<file path="src/rtl/mux_scan_pkg.sv">
// ---------------------------------------------------------------------------
// mux_scan_pkg
// Shared definitions for the mux scan sequencer slice.
//   - scan_state_t : sequencer FSM states (IDLE, SETTLE, SAMPLE, DONE)
//   - MUX_SCAN_NUM_CH / MUX_SCAN_SETTLE : default channel count and settle time
// No ports (package).
// ---------------------------------------------------------------------------
package mux_scan_pkg;

    localparam int MUX_SCAN_NUM_CH = 8;
    localparam int MUX_SCAN_SETTLE = 1;

    typedef enum logic [1:0] {
        IDLE,
        SETTLE,
        SAMPLE,
        DONE
    } scan_state_t;

endpackage

</file>
<file path="src/rtl/scan_settle_timer.sv">
// ---------------------------------------------------------------------------
// scan_settle_timer
// Loadable down-counter used to hold the mux select for a fixed number of
// cycles before a sample is taken. Once loaded it counts down by one per
// cycle and then rests at zero until it is loaded again.
// Ports:
//   clk      in   rising-edge clock
//   rst_n    in   synchronous active-low reset (count -> 0)
//   load     in   load load_val this cycle (wins over counting)
//   load_val in   W  value to load
//   zero     out  count is zero
// ---------------------------------------------------------------------------
module scan_settle_timer #(
    parameter int W = 1
) (
    input  logic         clk,
    input  logic         rst_n,
    input  logic         load,
    input  logic [W-1:0] load_val,
    output logic         zero
);

    logic [W-1:0] count;

    // Counter register: a load always takes priority so the sequencer can
    // restart the wait on the same edge that ends the previous one; otherwise
    // count down and park at zero.
    always_ff @(posedge clk) begin
        if (!rst_n) begin
            count <= '0;
        end else if (load) begin
            count <= load_val;
        end else if (count != '0) begin
            count <= count - 1'b1;
        end
    end

    assign zero = (count == '0);

endmodule

</file>
<file path="src/rtl/mux_scan_sequencer.sv">
// ---------------------------------------------------------------------------
// mux_scan_sequencer
// Steps an external NUM_CH:1 mux through every channel, waits SETTLE cycles
// on each select value, samples the mux output and assembles a NUM_CH-bit
// snapshot that is offered to a consumer over a valid/ready handshake.
// Ports:
//   clk        in   rising-edge clock
//   rst_n      in   synchronous active-low reset
//   start      in   single-cycle scan request (ignored while busy)
//   cont_en    in   continuous mode, sampled at each handshake
//   mux_out    in   output of the scanned mux
//   sel        out  SEL_W  mux select
//   busy       out  scan in progress / word waiting
//   data       out  NUM_CH snapshot, bit i sampled with sel=i
//   data_valid out  snapshot available
//   changed    out  NUM_CH (MUX_SCAN_CHANGE_DET_EN only) data ^ previous word
//   any_change out  (MUX_SCAN_CHANGE_DET_EN only) |changed
//   data_ready in   consumer accepts when data_valid && data_ready
// Optional feature macro: MUX_SCAN_CHANGE_DET_EN
// ---------------------------------------------------------------------------
module mux_scan_sequencer #(
    parameter int  NUM_CH = mux_scan_pkg::MUX_SCAN_NUM_CH,
    parameter int  SETTLE = mux_scan_pkg::MUX_SCAN_SETTLE,
    localparam int SEL_W  = $clog2(NUM_CH)
) (
    input  logic              clk,
    input  logic              rst_n,
    input  logic              start,
    input  logic              cont_en,
    input  logic              mux_out,
    output logic [SEL_W-1:0]  sel,
    output logic              busy,
    output logic [NUM_CH-1:0] data,
    output logic              data_valid,
`ifdef MUX_SCAN_CHANGE_DET_EN
    output logic [NUM_CH-1:0] changed,
    output logic              any_change,
`endif
    input  logic              data_ready
);

    import mux_scan_pkg::*;

    // The timer only ever holds SETTLE-1, so it never needs more bits than that.
    localparam int               CNT_W       = (SETTLE > 1) ? $clog2(SETTLE) : 1;
    localparam logic [SEL_W-1:0] LAST_SEL    = SEL_W'(NUM_CH - 1);
    localparam logic [CNT_W-1:0] SETTLE_LOAD = CNT_W'(SETTLE - 1);

    scan_state_t       state;
    logic [NUM_CH-1:0] acc;
    logic [NUM_CH-1:0] acc_next;
    logic              handshake;
    logic              timer_load;
    logic              timer_zero;
    logic              word_done;

    assign handshake = data_valid && data_ready;
    assign word_done = (state == SAMPLE) && (sel == LAST_SEL);

    // The accumulator with the current sample merged in. Using it for both
    // acc and data lets the final channel land in the delivered word on the
    // same edge it is sampled.
    always_comb begin
        acc_next      = acc;
        acc_next[sel] = mux_out;
    end

    // A fresh settle wait starts whenever the FSM enters SETTLE: from an
    // accepted start, after a non-final sample, or on a continuous handshake.
    always_comb begin
        timer_load = 1'b0;
        case (state)
            IDLE:    timer_load = start;
            SAMPLE:  timer_load = (sel != LAST_SEL);
            DONE:    timer_load = handshake && cont_en;
            default: timer_load = 1'b0;
        endcase
    end

    scan_settle_timer #(
        .W(CNT_W)
    ) u_settle_timer (
        .clk      (clk),
        .rst_n    (rst_n),
        .load     (timer_load),
        .load_val (SETTLE_LOAD),
        .zero     (timer_zero)
    );

    // Main sequencer. All outputs are registered here so sel never glitches
    // into the mux and data/data_valid only move together.
    always_ff @(posedge clk) begin
        if (!rst_n) begin
            state      <= IDLE;
            sel        <= '0;
            data       <= '0;
            data_valid <= 1'b0;
            busy       <= 1'b0;
            acc        <= '0;
        end else begin
            case (state)
                IDLE: begin
                    sel <= '0;
                    if (start) begin
                        state <= mux_scan_pkg::SETTLE;
                        busy  <= 1'b1;
                    end
                end
                mux_scan_pkg::SETTLE: begin
                    if (timer_zero) begin
                        state <= SAMPLE;
                    end
                end
                SAMPLE: begin
                    acc <= acc_next;
                    if (sel == LAST_SEL) begin
                        state      <= DONE;
                        data       <= acc_next;
                        data_valid <= 1'b1;
                    end else begin
                        sel   <= sel + 1'b1;
                        state <= mux_scan_pkg::SETTLE;
                    end
                end
                DONE: begin
                    if (handshake) begin
                        data_valid <= 1'b0;
                        sel        <= '0;
                        if (cont_en) begin
                            state <= mux_scan_pkg::SETTLE;
                        end else begin
                            state <= IDLE;
                            busy  <= 1'b0;
                        end
                    end
                end
                default: begin
                    state <= IDLE;
                end
            endcase
        end
    end

`ifdef MUX_SCAN_CHANGE_DET_EN
    logic [NUM_CH-1:0] prev_word;

    // Change detection: the difference is captured alongside data, and the
    // reference word only advances once the consumer has taken a snapshot.
    always_ff @(posedge clk) begin
        if (!rst_n) begin
            prev_word <= '0;
            changed   <= '0;
        end else begin
            if (word_done) begin
                changed <= acc_next ^ prev_word;
            end
            if (handshake) begin
                prev_word <= data;
            end
        end
    end

    assign any_change = |changed;
`else
    logic unused_word_done;
    assign unused_word_done = word_done;
`endif

endmodule

</file>
<file path="config.mk">
export PLATFORM = asap7
export DESIGN_NAME = mux_scan_sequencer
export DESIGN_NICKNAME = d
export VERILOG_FILES = /design/src/rtl/mux_scan_pkg.sv /design/src/rtl/scan_settle_timer.sv /design/src/rtl/mux_scan_sequencer.sv
export SDC_FILE = /design/constraint.sdc
export NUM_CORES = 1
export LEC_CHECK = 0
export ABC_AREA = 1
export BUFFER_PORTS_ARGS = -buffer_cell BUFx4_ASAP7_75t_R
export CORE_MARGIN = 1
export CORE_UTILIZATION = 57
export CORNER = TC
export CTS_CLUSTER_SIZE = 8
export DETAILED_ROUTE_END_ITERATION = 10
export PLACE_DENSITY = 0.9
export SKIP_LAST_GASP = 1
export SLEW_MARGIN = 30
export SYNTH_ARGS = -nofsm -noshare
export SYNTH_HDL_FRONTEND = slang
export SYNTH_HIERARCHICAL = 1
export SYNTH_MINIMUM_KEEP_SIZE = 0
export SYNTH_SLANG_ARGS = --single-unit
</file>
<file path="constraint.sdc">
# times in ps, capacitances in fF
create_clock -name clk -period 270 [get_ports clk]
set_input_delay 13.5 -clock clk [delete_from_list [all_inputs] [get_ports clk]]
set_output_delay 13.5 -clock clk [all_outputs]
set_load 2 [all_outputs]
</file>
==> results of run 1 <==
cells by family after synthesis:
logic type,Yosys count,share of synthesized area
compound gates,56,0.335
simple gates,36,0.197
buf+inv,30,0.102
flops,23,0.365
other cells,1,0.00238
registers in the layout, summed over array words and instances, names as in the netlist:
signal and flops:
u_settle_timer/count 1, sel 3, data 8, state 2
busy 1, data_valid 1, acc 7
layout make-up:
| type | instances | area, µm² | area share |
|---|---|---|---|
| Inverter | 25 | 1.22 | 0.0560 |
| Tie cell | 1 | 0.0437 | 0.00200 |
| Timing Repair Buffer | 26 | 2.54 | 0.116 |
| Clock buffer | 4 | 0.423 | 0.0193 |
| Tap cell | 40 | 1.17 | 0.0533 |
| Multi-Input combinational cell | 92 | 9.77 | 0.447 |
| Sequential cell | 23 | 6.71 | 0.307 |
worst register-to-register path: cells and delay by family (launching register included):
| kind | cells | stage delay, ps |
|---|---|---|
| DFF | 1 | 84 |
| and+or+nand+nor | 4 | 107 |
| buffers and inverters | 1 | 31 |
| AOI/OAI and AO/OA | 1 | 13 |
placed cells by master (no fill, tap or decap):
cell / synthesis / final
AND2x2: 2 / 2
AND3x1: 4 / 4
AND4x2: 1 / 1
AO21x1: 12 / 12
AOI21x1: 25 / 25
BUFx10: 0 / 1
BUFx2: 2 / 7
BUFx3: 0 / 3
BUFx4: 0 / 18
BUFx6f: 0 / 1
DFFHQNx1: 23 / 23
INVx1: 22 / 22
INVx2: 1 / 1
INVx4: 1 / 1
INVx6: 1 / 1
NAND2x1: 8 / 8
NAND2x2: 2 / 2
NOR2x1: 12 / 12
NOR2x2: 3 / 3
NOR3x1: 2 / 2
OA21x2: 4 / 4
OAI21x1: 14 / 14
OAI22x1: 1 / 1
OR3x1: 2 / 2
TIELOx1: 1 / 1
worst max-delay path by stage:
stage                     to  cells past startpoint
finish              state[1]                      6
CTS                 state[1]                      6
detailed placement  state[1]                      6
floorplan            data[5]                      7
global route        state[1]                      6
global placement    state[1]                      6
layer usage:
metal | wire length (µm) | track usage | vias to the layer above | part of all wire
M7 | 0 | 0 | - | 0
M2 | 104 | 0.137 | 640 | 0.38
M1 | - | - | 522 | -
M4 | 27 | 0.0261 | 14 | 0.099
M6 | 0 | 0 | 0 | 0
M3 | 136 | 0.122 | 59 | 0.50
M5 | 6 | 0.0144 | 0 | 0.022
metrics by stage:
stage / hold slack [ps] / power, mW / util / area (µm²)
after floorplan: 20.1 / 0.148 / - / 18.4
after global placement: 50.7 / 0.153 / 0.698 / 21.2
after detailed placement: 51.7 / 0.154 / 0.698 / 21.2
after CTS: 5.89 / 0.209 / 0.721 / 21.9
after global routing: 5.91 / 0.214 / 0.721 / 21.9
final: 6.81 / 0.208 / 0.721 / 21.9
power groups by stage:
stage          Clock, mW  Combinational [mW]  Sequential (mW)
5_1_grt           0.0613              0.0418            0.111
4_1_cts           0.0588              0.0398            0.110
3_5_place_dp           0              0.0385            0.115
3_3_place_gp           0              0.0379            0.115
6_report          0.0577              0.0397            0.110
2_1_floorplan          0              0.0334            0.114
==> impl_metrics.env, run 1 <==
export IMPL_status="finished clean"
export IMPL_worstPathArrival_ps=283
export IMPL_post_cts_setup_buffer_count=0
export IMPL_avgSynthCellArea_um2=0.126
export IMPL_place_detailed_hpwl_um=221
export IMPL_track_usage=0.0614
export IMPL_die_height_um=7.68
export IMPL_critPathMaxStageDelay_ps=84
export IMPL_crit_chain="INVx1, NAND2x1, NOR2x1, NOR3x1, NAND2x1, AOI21x1"
export IMPL_synth_top_area_frac=0.365
export IMPL_gp_congestion=0.508
export IMPL_maxCapViolCount=0
export IMPL_fp_dieW_um=7.68
export IMPL_finalCriticalPeriod_ps=245
export IMPL_r2r_cells=6
export IMPL_drt_iter0_markers=34
export IMPL_via_per_inst=5.85
export IMPL_drc=0
export IMPL_yosysSeqAreaShare=0.365
export IMPL_cpLargestDelayFamily="simple AND/OR/NAND/NOR gates"
export IMPL_yosys_top_cells_area="DFFHQNx1, AOI21x1, OAI21x1"
export IMPL_numCtsBuffers=3
export IMPL_cts_tree="done"
export IMPL_synth_area_um2=18.4
export IMPL_port_buffers=18
export IMPL_combinationalPowerShare=0.191
export IMPL_ys_ff_latch=23
export IMPL_switching_share=0.284
export IMPL_cts_max_level=1
export IMPL_fin_crit_sh=0.909
export IMPL_synthCells=146
export IMPL_start_kind="flop"
export IMPL_endpoint_kind="flop"
export IMPL_grt_overflow=0
export IMPL_place_ws_ps=30.0
export IMPL_cts_clk_slew_worst_paths_ps=39
export IMPL_holdPathEnd="state[0]"
export IMPL_cpMaxStageDelayCell="DFFHQNx1"
export IMPL_rsz0062_at_grt="false"
export IMPL_final_hold_violation_count=0
export IMPL_min_delay_start="cont_en"
export IMPL_vdd_drop_max_mv=6.31
export IMPL_power_switching_uw=58.9
export IMPL_cpMostUsedCell="NAND2x1"
export IMPL_core_area_um2=30.3
export IMPL_yosysMostFrequentCell="AOI21x1"
export IMPL_setup_viol=0
export IMPL_fin_nets=178
export IMPL_maxSlewHeadroom=0.636
export IMPL_pin_count=19
export IMPL_grt_pass1_vias=1185
export IMPL_r2r_end="state[1]"
export IMPL_synthArstFlopShare=0
export IMPL_rr_startpoint="state[1]"
export IMPL_ant_nets=0
export IMPL_drive_gt1_frac=0.263
export IMPL_grt_pass1_wl_um=474
export IMPL_ys_dominant_reg_cell="DFFHQNx1"
export IMPL_synth_common_cells="AOI21x1, DFFHQNx1, INVx1"
export IMPL_layout_setup_ws_ps=24.5
export IMPL_clock_latency_ps=48
export IMPL_insertedDiodeCount=0
export IMPL_dieArea_um2=59.0
export IMPL_firstDrtPassIters=2
export IMPL_path_buf_inv=1
export IMPL_cts_sink_count=23
export IMPL_wl_um=274
export IMPL_drv_slew=0
export IMPL_postCtsHoldBufs=4
export IMPL_cts_repair_resize_count=0
export IMPL_fp_row_count=20
export IMPL_critPathMaxFanout=5
export IMPL_clock_fmax_ghz=4.07
export IMPL_hold_class="in -> reg"
export IMPL_fin_setup_tns_ps=0
export IMPL_crit_required_ps=307
export IMPL_ys_types=24
export IMPL_instances_no_fill=211
export IMPL_root_buffer="BUFx2"
export IMPL_min_delay_path_depth=5
export IMPL_area_growth_pct=19.0
export IMPL_num_vias=1235
export IMPL_crit_type="reg -> reg"
export IMPL_fillCellCount=157
export IMPL_dp_cells=203
export IMPL_p_leak_nw=20.7
export IMPL_initial_core_util=0.606
export IMPL_fin_skew_ps=3.62
export IMPL_ctsLongestPathBuffers=2
export IMPL_wl_per_cell_um=1.30
export IMPL_r2r_slack_ps=25
export IMPL_clkPwrFrac=0.278
export IMPL_yosys_area_top_type="DFFHQNx1"
export IMPL_grt_max_degree=14
export IMPL_cp_startpoint="state[1]"
export IMPL_p_seq_frac=0.531
export IMPL_mappedNetlistNets=152
export IMPL_intPower_uw=149
export IMPL_worst_slew_pin_slew_ps=117
export IMPL_ys_warn_count=33
export IMPL_p_per_area_nw_per_um2=9500
(Power assumes the default switching activity.)
==> run 2, diff against run 1 <==
- GPL_TIMING_DRIVEN: default -> 0
==> impl_metrics.env, run 2 (synthesis results as in run 1) <==
export IMPL_status="finished clean"
export IMPL_firstDrtPassIters=2
export IMPL_fin_setup_tns_ps=0
export IMPL_fp_row_count=20
export IMPL_vdd_drop_max_mv=5.69
export IMPL_cts_tree="done"
export IMPL_clock_fmax_ghz=3.88
export IMPL_r2r_cells=7
export IMPL_fin_skew_ps=4.50
export IMPL_fin_crit_sh=0.954
export IMPL_path_buf_inv=3
export IMPL_cts_clk_slew_worst_paths_ps=39
export IMPL_fin_nets=176
export IMPL_worst_slew_pin_slew_ps=69.0
export IMPL_clock_latency_ps=49
export IMPL_rr_startpoint="state[0]"
export IMPL_maxSlewHeadroom=0.784
export IMPL_area_growth_pct=19.0
export IMPL_endpoint_kind="flop"
export IMPL_holdPathEnd="state[0]"
export IMPL_p_leak_nw=20.8
export IMPL_final_cell_mix="AOI21x1, INVx1, DFFHQNx1"
export IMPL_core_area_um2=30.3
export IMPL_min_delay_start="cont_en"
export IMPL_critPathMaxFanout=10
export IMPL_ctsLongestPathBuffers=2
export IMPL_maxCapViolCount=0
export IMPL_wl_per_cell_um=1.35
export IMPL_place_detailed_hpwl_um=228
export IMPL_grt_pass1_vias=1191
export IMPL_cpLargestDelayFamily="flip-flops"
export IMPL_cpMostUsedCell="NOR2x2"
export IMPL_insertedDiodeCount=0
export IMPL_rsz0062_at_grt="false"
export IMPL_r2r_slack_ps=13
export IMPL_place_ws_ps=8.05
export IMPL_layout_setup_ws_ps=12.5
export IMPL_drv_slew=0
export IMPL_p_per_area_nw_per_um2=9500
export IMPL_finalCriticalPeriod_ps=257
export IMPL_hold_class="in -> reg"
export IMPL_min_delay_path_depth=5
export IMPL_ant_nets=0
export IMPL_final_hold_violation_count=0
export IMPL_final_common_cell="AOI21x1"
export IMPL_largest_reg_flops=8
export IMPL_dieArea_um2=59.0
export IMPL_drc=0
export IMPL_crit_chain="INVx4, NOR2x2, INVx6, NOR2x2, BUFx12f, OAI21x1, AOI21x1"
export IMPL_crit_type="reg -> reg"
export IMPL_numCtsBuffers=3
export IMPL_cts_max_level=1
export IMPL_initial_core_util=0.606
export IMPL_r2r_end="data[5]"
export IMPL_cpMaxStageDelayCell="DFFHQNx2"
export IMPL_num_vias=1215
export IMPL_wl_um=283
export IMPL_critPathMaxStageDelay_ps=79
export IMPL_gp_congestion=0.494
export IMPL_regMostFlops="data"
export IMPL_die_height_um=7.68
export IMPL_root_buffer="BUFx2"
export IMPL_fp_dieW_um=7.68
export IMPL_grt_overflow=0
export IMPL_cts_sink_count=23
export IMPL_crit_required_ps=307
export IMPL_drt_iter0_markers=20
export IMPL_port_buffers=17
export IMPL_reg_top3="data x8, acc x7, sel x3"
export IMPL_grt_max_degree=14
export IMPL_worstPathArrival_ps=295
export IMPL_start_kind="flop"
export IMPL_via_per_inst=5.81
export IMPL_track_usage=0.0651
export IMPL_setup_viol=0
export IMPL_pin_count=19
export IMPL_drive_gt1_frac=0.260
export IMPL_grt_pass1_wl_um=495
[run 2: changes by cell type in the layout (fill, tap and decap cells not counted)]
cell and delta:
DFFHQNx1 -1, BUFx4f +1, BUFx5 +1, DFFHQNx2 +1, BUFx3 -3, BUFx12f +1, BUFx4 -1, BUFx6f -1
[run 2: cell type report]
cell class	instances	area, µm²
repair buffers	19	1.88
well taps	40	1.17
fillers	153	8.46
plain buffers	5	0.642
multi-input cells	92	9.77
inverters	25	1.22
tie cells	1	0.0437
flip-flops and latches	23	6.72
clock buffers	4	0.423
[run 2: stage by stage]
| step | instances | power (mW) | cell area [µm²] | utilization | hold WS, ps |
|---|---|---|---|---|---|
| final | 209 | 0.208 | 21.9 | 0.721 | 8.53 |
| after global routing | 209 | 0.213 | 21.9 | 0.721 | 8.15 |
| after CTS | 209 | 0.208 | 21.9 | 0.721 | 7.82 |
| after detailed placement | 203 | 0.154 | 21.3 | 0.702 | 51.5 |
| after global placement | 203 | 0.153 | 21.3 | 0.702 | 50.0 |
| after floorplan | 146 | 0.148 | 18.4 | - | 20.1 |
[run 2: how the worst max path moves through the flow]
stage	slack, ps	end	cells past startpoint	startpoint
after floorplan	28	data[5]	7	state[0]
after global placement	11	data[5]	7	state[0]
after detailed placement	8	data[5]	7	state[0]
after CTS	5	data[5]	7	state[0]
after global routing	3	data[5]	7	state[0]
final	13	data[5]	7	state[0]
[run 2: metal layers]
layer  vias to the layer above  share of wire  routed length, µm  track usage
M1                         518              -                  -            -
M2                         635           0.40                113        0.144
M3                          46           0.50                142        0.130
M4                          16          0.057                 16       0.0191
M5                           0          0.035                 10       0.0253
M6                           0              0                  0            0
M7                           -              0                  0            0
[run 2: what timing repair did]
action | CTS | global route
hold buffers | 2 | 0
setup endpoints to repair | 0 | 2
setup buffers | 0 | 0
endpoints found under the hold margin | 10 | 0
gates resized for setup | 0 | 1
[run 2: where the power goes]
part	leakage [nW]	total [mW]	internal [mW]	switching [mW]
Sequential	5.13	0.110	0.107	0.00353
Combinational	15.2	0.0399	0.0152	0.0247
Clock	0.512	0.0577	0.0270	0.0307
Total	20.8	0.208	0.149	0.0590
[run 2: tightest hold or removal path, delay by kind of cell]
kind | cells | cell delay, ps
AOI/OAI and AO/OA | 1 | 11
buffers and inverters | 2 | 31
and+or+nand+nor | 2 | 22
==> run 3, diff against run 2 <==
- ABC_AREA: 1 -> default
- CORE_UTILIZATION: 57 -> 56
==> impl_metrics.env, run 3 <==
export IMPL_hold_class="in -> reg"
export IMPL_reg_top3="data x8, acc x7, sel x3"
export IMPL_min_delay_path_depth=3
export IMPL_ys_ff_latch=23
export IMPL_path_buf_inv=2
export IMPL_r2r_cells=6
export IMPL_initial_core_util=0.596
export IMPL_r2r_end="data[6]"
export IMPL_rsz0062_at_grt="false"
export IMPL_yosysMostFrequentCell="DFFHQNx1"
export IMPL_die_height_um=7.43
export IMPL_ys_dominant_reg_cell="DFFHQNx1"
export IMPL_final_cell_mix="DFFHQNx1, INVx1, OA21x2, BUFx4, OR4x1"
export IMPL_multi_input_area_um2=7.71
export IMPL_min_delay_start="rst_n"
export IMPL_synth_simple_area_share=0.245
export IMPL_fin_crit_sh=0.850
export IMPL_synth_compound_area_frac=0.223
export IMPL_synthCells=130
export IMPL_fp_dieW_um=7.43
export IMPL_grt_pass1_wl_um=500
export IMPL_holdPathEnd="data[1]"
export IMPL_cts_max_level=1
export IMPL_grt_max_degree=14
export IMPL_critPathMaxStageDelay_ps=61
export IMPL_final_common_cell="DFFHQNx1"
export IMPL_wl_m2_um=110
export IMPL_cts_clk_slew_worst_paths_ps=41
export IMPL_regMostFlops="data"
export IMPL_start_kind="flop"
export IMPL_p_per_area_nw_per_um2=9530
export IMPL_core_area_um2=27.7
export IMPL_grt_overflow=0
export IMPL_cpMaxStageDelayCell="DFFHQNx1"
export IMPL_insertedDiodeCount=0
export IMPL_drive_gt1_frac=0.438
export IMPL_drt_iter0_markers=40
export IMPL_yosys_area_top_type="DFFHQNx1"
export IMPL_fin_util=0.720
export IMPL_crit_type="reg -> reg"
export IMPL_ctsLongestPathBuffers=2
export IMPL_grt_pass1_vias=1140
export IMPL_finalCriticalPeriod_ps=229
export IMPL_cts_sink_count=23
export IMPL_numCtsBuffers=3
export IMPL_setup_viol=0
export IMPL_status="finished clean"
export IMPL_post_cts_setup_buffer_count=0
export IMPL_num_vias=1195
export IMPL_largest_reg_flops=8
export IMPL_yosys_top_cells_area="DFFHQNx1, OA21x2, INVx1"
export IMPL_clock_fmax_ghz=4.36
export IMPL_port_buffers=18
export IMPL_place_detailed_hpwl_um=207
export IMPL_worst_slew_pin_slew_ps=48.0
export IMPL_fin_nets=160
export IMPL_ant_nets=0
export IMPL_pin_count=19
export IMPL_firstDrtPassIters=2
export IMPL_mappedNetlistNets=136
export IMPL_p_leak_nw=20.9
export IMPL_critPathMaxFanout=10
export IMPL_worstPathArrival_ps=269
export IMPL_final_hold_violation_count=0
export IMPL_wl_per_cell_um=1.50
export IMPL_avgSynthCellArea_um2=0.127
export IMPL_seq_area_um2=6.71
export IMPL_yosysSeqAreaShare=0.406
export IMPL_synthArstFlopShare=0
export IMPL_postCtsHoldBufs=1
export IMPL_maxSlewHeadroom=0.850
export IMPL_synth_fa_ha_area_frac=0
export IMPL_dr_wl_m4_um=26
export IMPL_clock_latency_ps=50
export IMPL_dieArea_um2=55.2
export IMPL_wl_um=286
export IMPL_synth_common_cells="DFFHQNx1, INVx1, OA21x2"
export IMPL_rr_startpoint="sel[2]"
export IMPL_gp_congestion=0.480
export IMPL_crit_chain="BUFx6f, OR3x1, OR3x1, BUFx6f, NAND2x1, OA211x2"
export IMPL_dr_wl_m3_um=137
export IMPL_r2r_slack_ps=41
export IMPL_fillCellCount=153
export IMPL_endpoint_kind="flop"
export IMPL_ys_warn_count=33
export IMPL_drc=0
export IMPL_synth_area_um2=16.5
export IMPL_synth_top_area_frac=0.406
export IMPL_synth_comb_area_leader="simple AND/OR/NAND/NOR gates"
export IMPL_cts_tree="done"
export IMPL_ys_types=28
export IMPL_vdd_drop_max_mv=4.91
export IMPL_cpLargestDelayFamily="simple AND/OR/NAND/NOR gates"
export IMPL_track_usage=0.0671
export IMPL_root_buffer="BUFx2"
export IMPL_synthXorXnorAreaFrac=0
export IMPL_drv_slew=0
export IMPL_via_per_inst=6.26
export IMPL_fp_row_count=19
export IMPL_fin_setup_tns_ps=0
export IMPL_maxCapViolCount=0
export IMPL_area_growth_pct=20.8
export IMPL_crit_required_ps=309
export IMPL_fin_skew_ps=5.44
export IMPL_cts_repair_resize_count=0
==> run 3: changes by cell type in the layout (fill, tap and decap cells not counted), sizes merged, moves of 7 or more <==
| cell | delta |
|---|---|
| AOI21 | -19 |
| OA21 | +14 |
| OAI21 | -14 |
| NOR2 | -12 |
| AO21 | -9 |
| OR4 | +7 |
==> run 3: layout make-up <==
| cell class | count | area share |
|---|---|---|
| tie cells | 1 | 0.00219 |
| flip-flops and latches | 23 | 0.336 |
| plain buffers | 8 | 0.0453 |
| clock buffers | 4 | 0.0212 |
| well taps | 38 | 0.0556 |
| inverters | 24 | 0.0570 |
| repair buffers | 19 | 0.0958 |
| multi-input cells | 74 | 0.387 |
==> run 3: worst reg2reg max path: cells and delay by family (launching register included) <==
| kind | cells | stage delay [ps] |
|---|---|---|
| buffers and inverters | 2 | 51 |
| flip-flops | 1 | 61 |
| AO/OA/AOI/OAI | 1 | 27 |
| AND/OR/NAND/NOR | 3 | 81 |
==> run 3: per-layer routing <==
metal | GRT usage | vias up | share of wire
M4 | 0.0159 | 18 | 0.091
M1 | - | 489 | -
M3 | 0.135 | 76 | 0.48
M6 | 0 | 0 | 0
M5 | 0.0259 | 0 | 0.042
M7 | 0 | - | 0
M2 | 0.149 | 612 | 0.38
==> run 3: through the flow <==
stage / worst slack (ps) / cells / area (µm²) / total power, mW / hold WS [ps]
CTS: 42.3 / 191 / 19.9 / 0.191 / 2.88
global placement: 46.6 / 186 / 19.4 / 0.136 / 53.0
global route: 34.8 / 191 / 19.9 / 0.195 / 0.802
finish: 40.5 / 191 / 19.9 / 0.190 / 3.34
detailed placement: 44.2 / 186 / 19.4 / 0.136 / 53.7
floorplan: 53.2 / 130 / 16.5 / 0.129 / 25.9
==> run 3: logic make-up (layout without fill, tap and decap cells) <==
kind of cell / count (synthesis) / after routing
other: 1 / 1
flip-flops: 23 / 23
AO/OA/AOI/OAI: 33 / 33
AND/OR/NAND/NOR: 41 / 41
buffers and inverters: 32 / 55
==> run 3: how the worst max path moves through the flow <==
| stage | from | endpoint | slack, ps | depth (start not counted) |
|---|---|---|---|---|
| after floorplan | sel[2] | data[6] | 53 | 6 |
| after global placement | sel[2] | data[6] | 47 | 6 |
| after detailed placement | sel[2] | data[6] | 44 | 6 |
| after CTS | sel[1] | data[3] | 42 | 6 |
| after global routing | sel[0] | data[3] | 35 | 6 |
| final | sel[2] | data[6] | 41 | 6 |
==> run 3: power breakdown <==
group          switching [mW]  leakage (nW)  internal (mW)
Clock                  0.0313         0.512         0.0270
Sequential            0.00104          5.06          0.103
Combinational          0.0150          15.4         0.0125
